==> src/rtl/fifo_burst_drain_if.sv <==
// rtl/fifo_burst_drain_if.sv - FIFO read port, byte stream and status bundle for fifo_burst_drain
interface fifo_burst_drain_if #(
  parameter int DATA_WIDTH = 8
);
  logic                  fifo_rd_en;
  logic [DATA_WIDTH-1:0] fifo_rd_DATA;
  logic                  fifo_rd_empty;
  logic                  fifo_rd_almost_empty;
  logic [DATA_WIDTH-1:0] tx_DATA;
  logic                  tx_valid;
  logic                  tx_ready;
  logic                  busy;

  modport master (
    output fifo_rd_en,
    input  fifo_rd_DATA,
    input  fifo_rd_empty,
    input  fifo_rd_almost_empty,
    output tx_DATA,
    output tx_valid,
    input  tx_ready,
    output busy
  );

  modport slave (
    input  fifo_rd_en,
    output fifo_rd_DATA,
    output fifo_rd_empty,
    output fifo_rd_almost_empty,
    input  tx_DATA,
    input  tx_valid,
    output tx_ready,
    input  busy
  );
endinterface

==> src/rtl/fifo_burst_drain.sv <==
// rtl/fifo_burst_drain.sv - burst reader from a 1-cycle-latency FIFO into a valid/ready byte stream
module fifo_burst_drain #(
  parameter int DATA_WIDTH     = 8,
  parameter int BURST_LEN      = 16,
  parameter int TIMEOUT_CYCLES = 1200
) (
  input  logic                clk,
  input  logic                rst,
  fifo_burst_drain_if.master  bus
);
  localparam int TW = $clog2(TIMEOUT_CYCLES + 1);
  localparam int CW = $clog2(BURST_LEN + 1);
  localparam logic [TW-1:0] TIMER_MAX  = TW'(TIMEOUT_CYCLES);
  localparam logic [TW-1:0] TIMER_FIRE = TW'(TIMEOUT_CYCLES - 1);
  localparam logic [CW-1:0] CNT_MAX    = CW'(BURST_LEN);

  typedef enum logic [1:0] {IDLE, BURST, DRAIN} state_t;

  state_t                state_q, state_d;
  logic [TW-1:0]         timer_q, timer_d;
  logic [CW-1:0]         burst_cnt_q, burst_cnt_d;
  logic [1:0]            count_q, count_d;
  logic                  inflight_q, inflight_d;
  logic [DATA_WIDTH-1:0] buf0_q, buf0_d;
  logic [DATA_WIDTH-1:0] buf1_q, buf1_d;
  logic [1:0]            occ;
  logic                  pop;
  logic                  rd_accept;

  // Reserve a buffer slot for every read in flight so a capture always has room.
  always_comb begin
    occ       = count_q + {1'b0, inflight_q};
    pop       = (count_q != 2'd0) && bus.tx_ready;
    rd_accept = (state_q == BURST) && !bus.fifo_rd_empty && (burst_cnt_q < CNT_MAX)
                && ((occ < 2'd2) || pop);
  end

  always_comb begin
    buf0_d     = buf0_q;
    buf1_d     = buf1_q;
    count_d    = count_q;
    inflight_d = rd_accept;
    if (pop && inflight_q) begin
      if (count_q == 2'd1) begin
        buf0_d = bus.fifo_rd_DATA;
      end else begin
        buf0_d = buf1_q;
        buf1_d = bus.fifo_rd_DATA;
      end
    end else if (pop) begin
      buf0_d  = buf1_q;
      count_d = count_q - 2'd1;
    end else if (inflight_q) begin
      if (count_q == 2'd0) begin
        buf0_d = bus.fifo_rd_DATA;
      end else begin
        buf1_d = bus.fifo_rd_DATA;
      end
      count_d = count_q + 2'd1;
    end
  end

  always_comb begin
    state_d     = state_q;
    timer_d     = timer_q;
    burst_cnt_d = burst_cnt_q;
    case (state_q)
      IDLE: begin
        if (bus.fifo_rd_empty) begin
          timer_d = '0;
        end else if (timer_q != TIMER_MAX) begin
          timer_d = timer_q + TW'(1);
        end
        if (!bus.fifo_rd_almost_empty || (!bus.fifo_rd_empty && timer_q == TIMER_FIRE)) begin
          state_d     = BURST;
          timer_d     = '0;
          burst_cnt_d = '0;
        end
      end
      BURST: begin
        if (rd_accept) begin
          burst_cnt_d = burst_cnt_q + CW'(1);
        end
        if (bus.fifo_rd_empty || burst_cnt_d == CNT_MAX) begin
          state_d = DRAIN;
        end
      end
      DRAIN: begin
        if (!inflight_q && count_q == 2'd0) begin
          state_d = IDLE;
        end
      end
      default: state_d = IDLE;
    endcase
  end

  always_ff @(posedge clk) begin
    if (rst) begin
      state_q     <= IDLE;
      timer_q     <= '0;
      burst_cnt_q <= '0;
      count_q     <= 2'd0;
      inflight_q  <= 1'b0;
      buf0_q      <= '0;
      buf1_q      <= '0;
    end else begin
      state_q     <= state_d;
      timer_q     <= timer_d;
      burst_cnt_q <= burst_cnt_d;
      count_q     <= count_d;
      inflight_q  <= inflight_d;
      buf0_q      <= buf0_d;
      buf1_q      <= buf1_d;
    end
  end

  assign bus.fifo_rd_en = rd_accept;
  assign bus.tx_DATA    = buf0_q;
  assign bus.tx_valid   = (count_q != 2'd0);
  assign bus.busy       = (state_q != IDLE) || (count_q != 2'd0);
endmodule

==> src/flat_wrapper.sv <==
// flat-port wrapper written by rule: the top's interface ports become plain ports
module fifo_burst_drain_flat 
#(
  parameter int DATA_WIDTH     = 8,
  parameter int BURST_LEN      = 16,
  parameter int TIMEOUT_CYCLES = 1200
)
  (clk, rst, bus_fifo_rd_en, bus_fifo_rd_DATA, bus_fifo_rd_empty, bus_fifo_rd_almost_empty, bus_tx_DATA, bus_tx_valid, bus_tx_ready, bus_busy);
  fifo_burst_drain_if #(.DATA_WIDTH(DATA_WIDTH)) bus_i ();
  input  logic clk;
  input  logic rst;
  output wire logic [$bits(bus_i.fifo_rd_en)-1:0] bus_fifo_rd_en;
  input wire logic [$bits(bus_i.fifo_rd_DATA)-1:0] bus_fifo_rd_DATA;
  input wire logic [$bits(bus_i.fifo_rd_empty)-1:0] bus_fifo_rd_empty;
  input wire logic [$bits(bus_i.fifo_rd_almost_empty)-1:0] bus_fifo_rd_almost_empty;
  output wire logic [$bits(bus_i.tx_DATA)-1:0] bus_tx_DATA;
  output wire logic [$bits(bus_i.tx_valid)-1:0] bus_tx_valid;
  input wire logic [$bits(bus_i.tx_ready)-1:0] bus_tx_ready;
  output wire logic [$bits(bus_i.busy)-1:0] bus_busy;
  assign bus_fifo_rd_en = bus_i.fifo_rd_en;
  assign bus_i.fifo_rd_DATA = bus_fifo_rd_DATA;
  assign bus_i.fifo_rd_empty = bus_fifo_rd_empty;
  assign bus_i.fifo_rd_almost_empty = bus_fifo_rd_almost_empty;
  assign bus_tx_DATA = bus_i.tx_DATA;
  assign bus_tx_valid = bus_i.tx_valid;
  assign bus_i.tx_ready = bus_tx_ready;
  assign bus_busy = bus_i.busy;
  fifo_burst_drain #(.DATA_WIDTH(DATA_WIDTH), .BURST_LEN(BURST_LEN), .TIMEOUT_CYCLES(TIMEOUT_CYCLES)) u_core (.clk(clk), .rst(rst), .bus(bus_i));
endmodule
==> config.mk <==
export PLATFORM = asap7
export DESIGN_NAME = fifo_burst_drain_flat
export DESIGN_NICKNAME = d
export VERILOG_FILES = /design/src/rtl/fifo_burst_drain_if.sv /design/src/rtl/fifo_burst_drain.sv /design/src/flat_wrapper.sv
export SDC_FILE = /design/constraint.sdc
export NUM_CORES = 1
export LEC_CHECK = 0
export ABC_AREA = 0
export BUFFER_PORTS_ARGS = -buffer_cell BUFx2_ASAP7_75t_R
export CAP_MARGIN = 5
export CORE_ASPECT_RATIO = 0.75
export CORE_UTILIZATION = 38
export CORNER = WC
export DETAILED_ROUTE_END_ITERATION = 10
export GPL_ROUTABILITY_DRIVEN = 1
export HOLD_SLACK_MARGIN = 2.0
export PLACE_DENSITY_LB_ADDON = 0.2
export RECOVER_POWER = 25
export SLEW_MARGIN = 20
export SYNTH_ARGS = -nofsm -noshare
export SYNTH_HDL_FRONTEND = slang
export SYNTH_SLANG_ARGS = --single-unit
==> constraint.sdc <==
# times in ps, capacitances in fF
create_clock -name clk -period 385 [get_ports clk]
set_input_delay 77 -clock clk [delete_from_list [all_inputs] [get_ports clk]]
set_output_delay 77 -clock clk [all_outputs]
set_load 10 [all_outputs]
==> summary.md, run 1 <==
| Metric | Value |
|---|---|
| Antenna-violating nets left | `0` |
| Share of cells above drive strength 1 | `0.450` |
| Critical path cell sequence | `OR3x1 > AND3x2 > OR4x1 > INVx3 > BUFx6f` |
| Filler instances | `412` |
| Flop pwr share | `0.465` |
| Max-cap viol count | `0` |
| Ant diodes | `0` |
| Total gr overflow | `0` |
| Commonest non-fill, non-tap cells in the layout | `BUFx2, DFFHQNx1, INVx1` |
| Largest net degree at the start of global routing | `17` |
| DPL Wire Length | `388 um` |
| Hold_buf cts | `0` |
| Final hold vios | `0` |
| Worst-margin pin slew | `96.6 ps` |
| Clock slew at reported path FFs | `64 ps` |
| Max clock buf depth | `2` |
| Die X | `12.1 um` |
| Vias in the first global route | `2,059` |
| Sw Ratio | `0.262` |
| Pint | `147 uW` |
| Syn nets | `250` |
| Reg2Reg Setup Slack | `-15 ps` |
| Fin Setup TNS | `-252 ps` |
| Status | `finished, violations left` |
| Net count, final | `303` |
| Total Routing Usage GR | `0.0591` |
| Worst Hold Depth | `4` |
| Ports | `24` |
| Tmin final | `458 ps` |
| Input/output buffers | `23` |
| Post-route clock period utilization | `1.19` |
| Clock power share | `0.375` |
| Crit. Startpoint | `u_core.count_q[1]` |
| Setup Viol. Count Final | `21` |
| Combinational power share | `0.160` |
| Post-route cell area | `36.0 um2` |
| Switch Pwr | `52.3 uW` |
| Initial Util | `0.396` |
| Synthesis-stage register bit count | `37` |
| Unique cell type count in the Yosys netlist | `28` |
| Slew headroom | `0.698` |
| Chip Height | `9.56 um` |
| Tightest Hold Check Type | `in2reg` |
| Peak VDD IR | `3010 uV` |
| RSZ-0062 raised after global routing | `true` |
| Worst Setup Slack, final | `-72.7 ps` |
| Fmax | `2.18 GHz` |
| Placer Congestion | `0.549` |
| Multi-input logic area | `15.2 um2` |
| TritonCTS buffer count | `5` |
| Syn Inst Count | `237` |
| Sequential cell area | `10.8 um2` |
| Site row count | `27` |
| Crit-path max cell delay | `99 ps` |
| Kind of start point of the critical path | `flop` |
| Skew-Pair Late Insertion Delay | `83 ps` |
| Via-to-Cell Ratio | `6.23` |
| Most common cell after layout, fill and taps aside | `BUFx2` |
| WS Path Type | `reg2out` |
| Sequential share of the synthesized area | `0.372` |
| Max Slew Vio Count | `0` |
| Area Growth Syn to Fin | `24.4%` |
| Die Area | `116 um2` |
| PD cells | `5550 nW/um2` |
| Syn Area/Cell | `0.122 um2` |
| R2r endpoint | `u_core.timer_q[7]` |
| Syn Std Cell Area | `29.0 um2` |
| Core area | `73.2 um2` |
| CTS tree | `built` |
| Post-Place Cell Area | `32.7 um2` |
| CP required | `308 ps` |
| First-pass GRT wire length | `882 um` |
| Drt drc | `0` |
| FF-to-FF Start | `u_core.state_q[0]` |
| Slowest CP cell | `DFFHQNx1` |
| Leakage power figure | `0.526 uW` |
| Violated checks | `negative setup slack` |
| Clk_skew | `8.80 ps` |
| Clk root buf | `BUFx2` |
| Initial DRC count | `80` |
| Max FO, Critical Path | `3` |
| # H-tree levels | `2` |
| Yosys warns | `1` |
| Pre-antenna DRT Iters | `2` |
| Vias | `2,149` |
| Drt wl/cell | `1.56 um` |
| WP data arrival | `381 ps` |
| R2r worst-path depth | `8` |
| CP endpoint | `bus_fifo_rd_en` |
| Clk sinks | `37` |
| WL final | `539 um` |
| CP endpoint kind | `output port` |
## power groups by stage
stage | clock, uW | combinational [uW] | sequential, uW
after floorplan | 0 | 20.6 | 96.9
after global placement | 0 | 27.0 | 96.9
after detailed placement | 0 | 27.1 | 96.9
after CTS | 75.9 | 31.5 | 93.0
after global routing | 78.8 | 33.3 | 93.2
final | 75.0 | 31.9 | 93.0
## cells by family after synthesis
logic type,share of synthesized area
xor gates and xnor gates,0.0166
buffers and inverters,0.119
DFF,0.372
AOI/OAI and AO/OA,0.217
and+or+nand+nor,0.275
## layer usage
metal | vias up | GRT usage | routed length (um)
M1 | 911 | - | -
M2 | 1145 | 0.138 | 248
M3 | 69 | 0.110 | 240
M4 | 24 | 0.0185 | 30
M5 | 0 | 0.0209 | 19
M6 | 0 | 0 | 0
M7 | - | 0 | 0
## cell usage after synthesis
master	n	area [um2]
OR3x1	7	0.612
AND3x1	11	0.962
AND5x1	2	0.233
BUFx6f	2	0.292
OR4x1	12	1.22
AOI22x1	5	0.729
OR2x2	6	0.525
AOI21x1	4	0.467
NAND2x1	27	2.36
OA211x2	20	2.33
DFFHQNx1	37	10.8
BUFx4f	1	0.117
AO221x1	1	0.146
NOR2x1	3	0.262
BUFx3	1	0.0875
AO21x1	11	0.962
OA21x2	5	0.510
AND2x2	10	0.875
XNOR2x2	3	0.481
OR5x1	3	0.350
AND4x1	3	0.306
AOI211x1	1	0.175
NAND3x1	1	0.160
OAI21x1	7	0.816
OA22x2	1	0.146
AND3x2	1	0.102
BUFx2	23	1.68
INVx1	29	1.27
## area by class of cell
class	count	area share
clock inverters	1	0.00324
repair buffers	72	0.169
clock buffers	7	0.0279
flip-flops and latches	37	0.299
inverters	29	0.0360
well taps	54	0.0437
multi-input cells	145	0.421
## repair_timing
item | CTS | global route
resized for setup | 25 | 2
endpoints found under the setup margin | 12 | 22
setup buffers | 13 | 4
pin swaps | 16 | 5
gates cloned | 1 | 0
## per-stage QoR
stage / utilization / hold WS, ps / power [uW] / std cells / setup slack [ps]
floorplan: - / 94.4 / 118 / 237 / -17.7
global placement: 0.447 / 105 / 124 / 320 / -4.98
detailed placement: 0.447 / 106 / 124 / 320 / -6.78
CTS: 0.489 / 32.2 / 200 / 342 / -75.8
global route: 0.492 / 27.5 / 205 / 345 / -88.1
finish: 0.492 / 33.7 / 200 / 345 / -72.7
## flip-flops by register name, indices dropped and copies added, names as in the netlist
register,cells
u_core.timer_q,11
u_core.buf1_q,8
u_core.bus.tx_DATA,8
u_core.burst_cnt_q,5
u_core.count_q,2
u_core.state_q,2
u_core.inflight_q,1
## worst min path at each step
stage                          start               endpoint  slack (ps)
6_report         bus_fifo_rd_DATA[7]  u_core.bus.tx_DATA[7]          34
5_1_grt          bus_fifo_rd_DATA[2]       u_core.buf1_q[2]          27
4_1_cts          bus_fifo_rd_DATA[0]       u_core.buf1_q[0]          32
3_5_place_dp   u_core.burst_cnt_q[4]  u_core.burst_cnt_q[4]         106
3_3_place_gp        u_core.buf1_q[7]  u_core.bus.tx_DATA[7]         105
2_1_floorplan      bus_fifo_rd_empty      u_core.timer_q[0]          94
## worst max-delay path, delay by kind of cell (launching register included)
family	cells	cell delay [ps]
AND/OR/NAND/NOR	3	148
flip-flops	1	99
buffers and inverters	2	52
Note: power is estimated with default switching activity, not from simulation.
==> run 2, diff against run 1 <==
CTS_BUF_LIST = BUFx4_ASAP7_75t_R BUFx8_ASAP7_75t_R   (was not set)
==> run 2 against run 1 <==
Net effect:
- cell count decreased by 2.6%
- worst hold slack better by 8.5 ps
- utilization is 2.2 points lower
- sequential power about the same
- critical path depth is the same
- clock skew down 3.7 ps
- the run still ends with negative setup slack unresolved
- largest power group unchanged
- largest cell class unchanged
- flip-flop and latch count stayed put
- combinational power shrank 8.8%
- final area decreased by 4.4%
- clock-buffer cell count is 2 lower
==> summary.md, run 2 (synthesis results as in run 1) <==
| Metric | Value |
|---|---|
| Largest net degree at the start of global routing | `17` |
| Hold_buf cts | `0` |
| Pre-CTS setup slack | `-6.78 ps` |
| WP buf/inv | `2` |
| Share of cells above drive strength 1 | `0.433` |
| Violated checks | `negative setup slack` |
| Cell Count Post-Placement | `320` |
| Max reg flops | `11` |
| Antenna-violating nets left | `0` |
| Area Growth Syn to Fin | `18.9%` |
| Slew headroom | `0.742` |
| Drt wl/cell | `1.52 um` |
| Critical path cell sequence | `OR3x1 > AND3x2 > OR4x1 > INVx3 > BUFx6f` |
| WP data arrival | `372 ps` |
| Die X | `12.1 um` |
| Peak VDD IR | `1920 uV` |
| Slowest CP cell | `DFFHQNx1` |
| PD cells | `5150 nW/um2` |
| Worst-margin pin slew | `82.5 ps` |
| Ports | `24` |
| Tmin final | `449 ps` |
| RSZ-0062 raised after global routing | `true` |
| Clock slew at reported path FFs | `39 ps` |
| Fin util | `0.471` |
| Levels on crit path | `5` |
| Final hold vios | `0` |
| CP required | `308 ps` |
| Chip Height | `9.56 um` |
| Initial DRC count | `49` |
| Die Area | `116 um2` |
| Clk root buf | `BUFx4` |
| Worst Hold Depth | `2` |
| DPL Wire Length | `388 um` |
| Site row count | `27` |
| Vias | `2,080` |
| Max Slew Vio Count | `0` |
| Fin Setup TNS | `-154 ps` |
| Input/output buffers | `23` |
| Max clock buf depth | `2` |
| Leakage power figure | `0.484 uW` |
| Placer Congestion | `0.549` |
| TritonCTS buffer count | `5` |
| Via-to-Cell Ratio | `6.19` |
| Multi-input logic area | `14.9 um2` |
| Initial Util | `0.396` |
| Commonest non-fill, non-tap cells in the layout | `BUFx2, DFFHQNx1, INVx1` |
| CP endpoint kind | `output port` |
| Vias in the first global route | `1,980` |
| Net count, final | `294` |
| Worst Setup Slack, final | `-63.6 ps` |
| Clk sinks | `37` |
| WL final | `512 um` |
| Skew-Pair Late Insertion Delay | `81 ps` |
| Kind of start point of the critical path | `flop` |
| Post-route clock period utilization | `1.17` |
| Crit-path max cell delay | `92 ps` |
| CTS tree | `built` |
| Max FO, Critical Path | `3` |
| Most common cell after layout, fill and taps aside | `BUFx2` |
| Status | `finished, violations left` |
| Core area | `73.2 um2` |
| Family with the most delay on the worst path | `simple AND/OR/NAND/NOR gates` |
| Drt drc | `0` |
| Top reg by flops | `u_core.timer_q` |
| Count of non-filler cells in the finished layout | `336` |
| First-pass GRT wire length | `845 um` |
| Ant diodes | `0` |
| Tightest Hold Check Type | `in2reg` |
| Fmax | `2.23 GHz` |
| Filler instances | `415` |
| Sequential cell area | `10.8 um2` |
| # H-tree levels | `2` |
| Total gr overflow | `0` |
| Clk_skew | `5.09 ps` |
| Total Routing Usage GR | `0.0564` |
| WS Path Type | `reg2out` |
| R2r worst-path depth | `6` |
| Max-cap viol count | `0` |
| Setup Viol. Count Final | `12` |
| Pre-antenna DRT Iters | `3` |
## run 2: cell count changes in the layout (fill, tap and decap cells not counted), sizes merged
cell / delta
AND3: -1
INV: +2
BUF: -10
## run 2: where the power goes
group | switching (uW) | internal [uW]
logic | 16.2 | 12.5
registers | 1.41 | 91.6
clock network | 33.5 | 21.6
total | 51.1 | 126
## run 2: per-layer routing
metal,part of all wire,GRT usage,wire length (um)
M2,0.46,0.132,236
M3,0.44,0.104,227
M4,0.057,0.0185,29
M5,0.035,0.0194,18
M6,0,0,0
M7,0,0,0
## run 2: path summary, 6_finish.rpt
| path | start | end | slack (ps) |
|---|---|---|---|
| hold reg to reg | u_core.bus.tx_DATA[7] | u_core.bus.tx_DATA[7] | 104 |
| hold / removal | bus_fifo_rd_DATA[0] | u_core.buf1_q[0] | 42 |
| setup / recovery | u_core.count_q[0] | bus_fifo_rd_en | -64 |
| setup reg to reg | u_core.count_q[0] | u_core.burst_cnt_q[2] | -7 |
## run 2: per-stage QoR
step	instance area, um2	total power, uW	hold WS [ps]
6_report	34.5	177	42.2
5_1_grt	34.5	183	39.2
3_3_place_gp	32.7	124	105
2_1_floorplan	29.3	118	94.4
4_1_cts	34.4	178	40.7
3_5_place_dp	32.7	124	106
## run 2: repair_timing
action                     CTS  global route
pin swaps                    9             4
setup buffers                7             1
gates resized for setup     13             2
setup endpoints to repair   11            15
## run 2: area by class of cell
class | instances | share of cell area
Multi-Input combinational cell | 144 | 0.432
Timing Repair Buffer | 64 | 0.149
Sequential cell | 37 | 0.313
Inverter | 29 | 0.0377
Clock inverter | 3 | 0.00762
Clock buffer | 5 | 0.0148
Tap cell | 54 | 0.0457
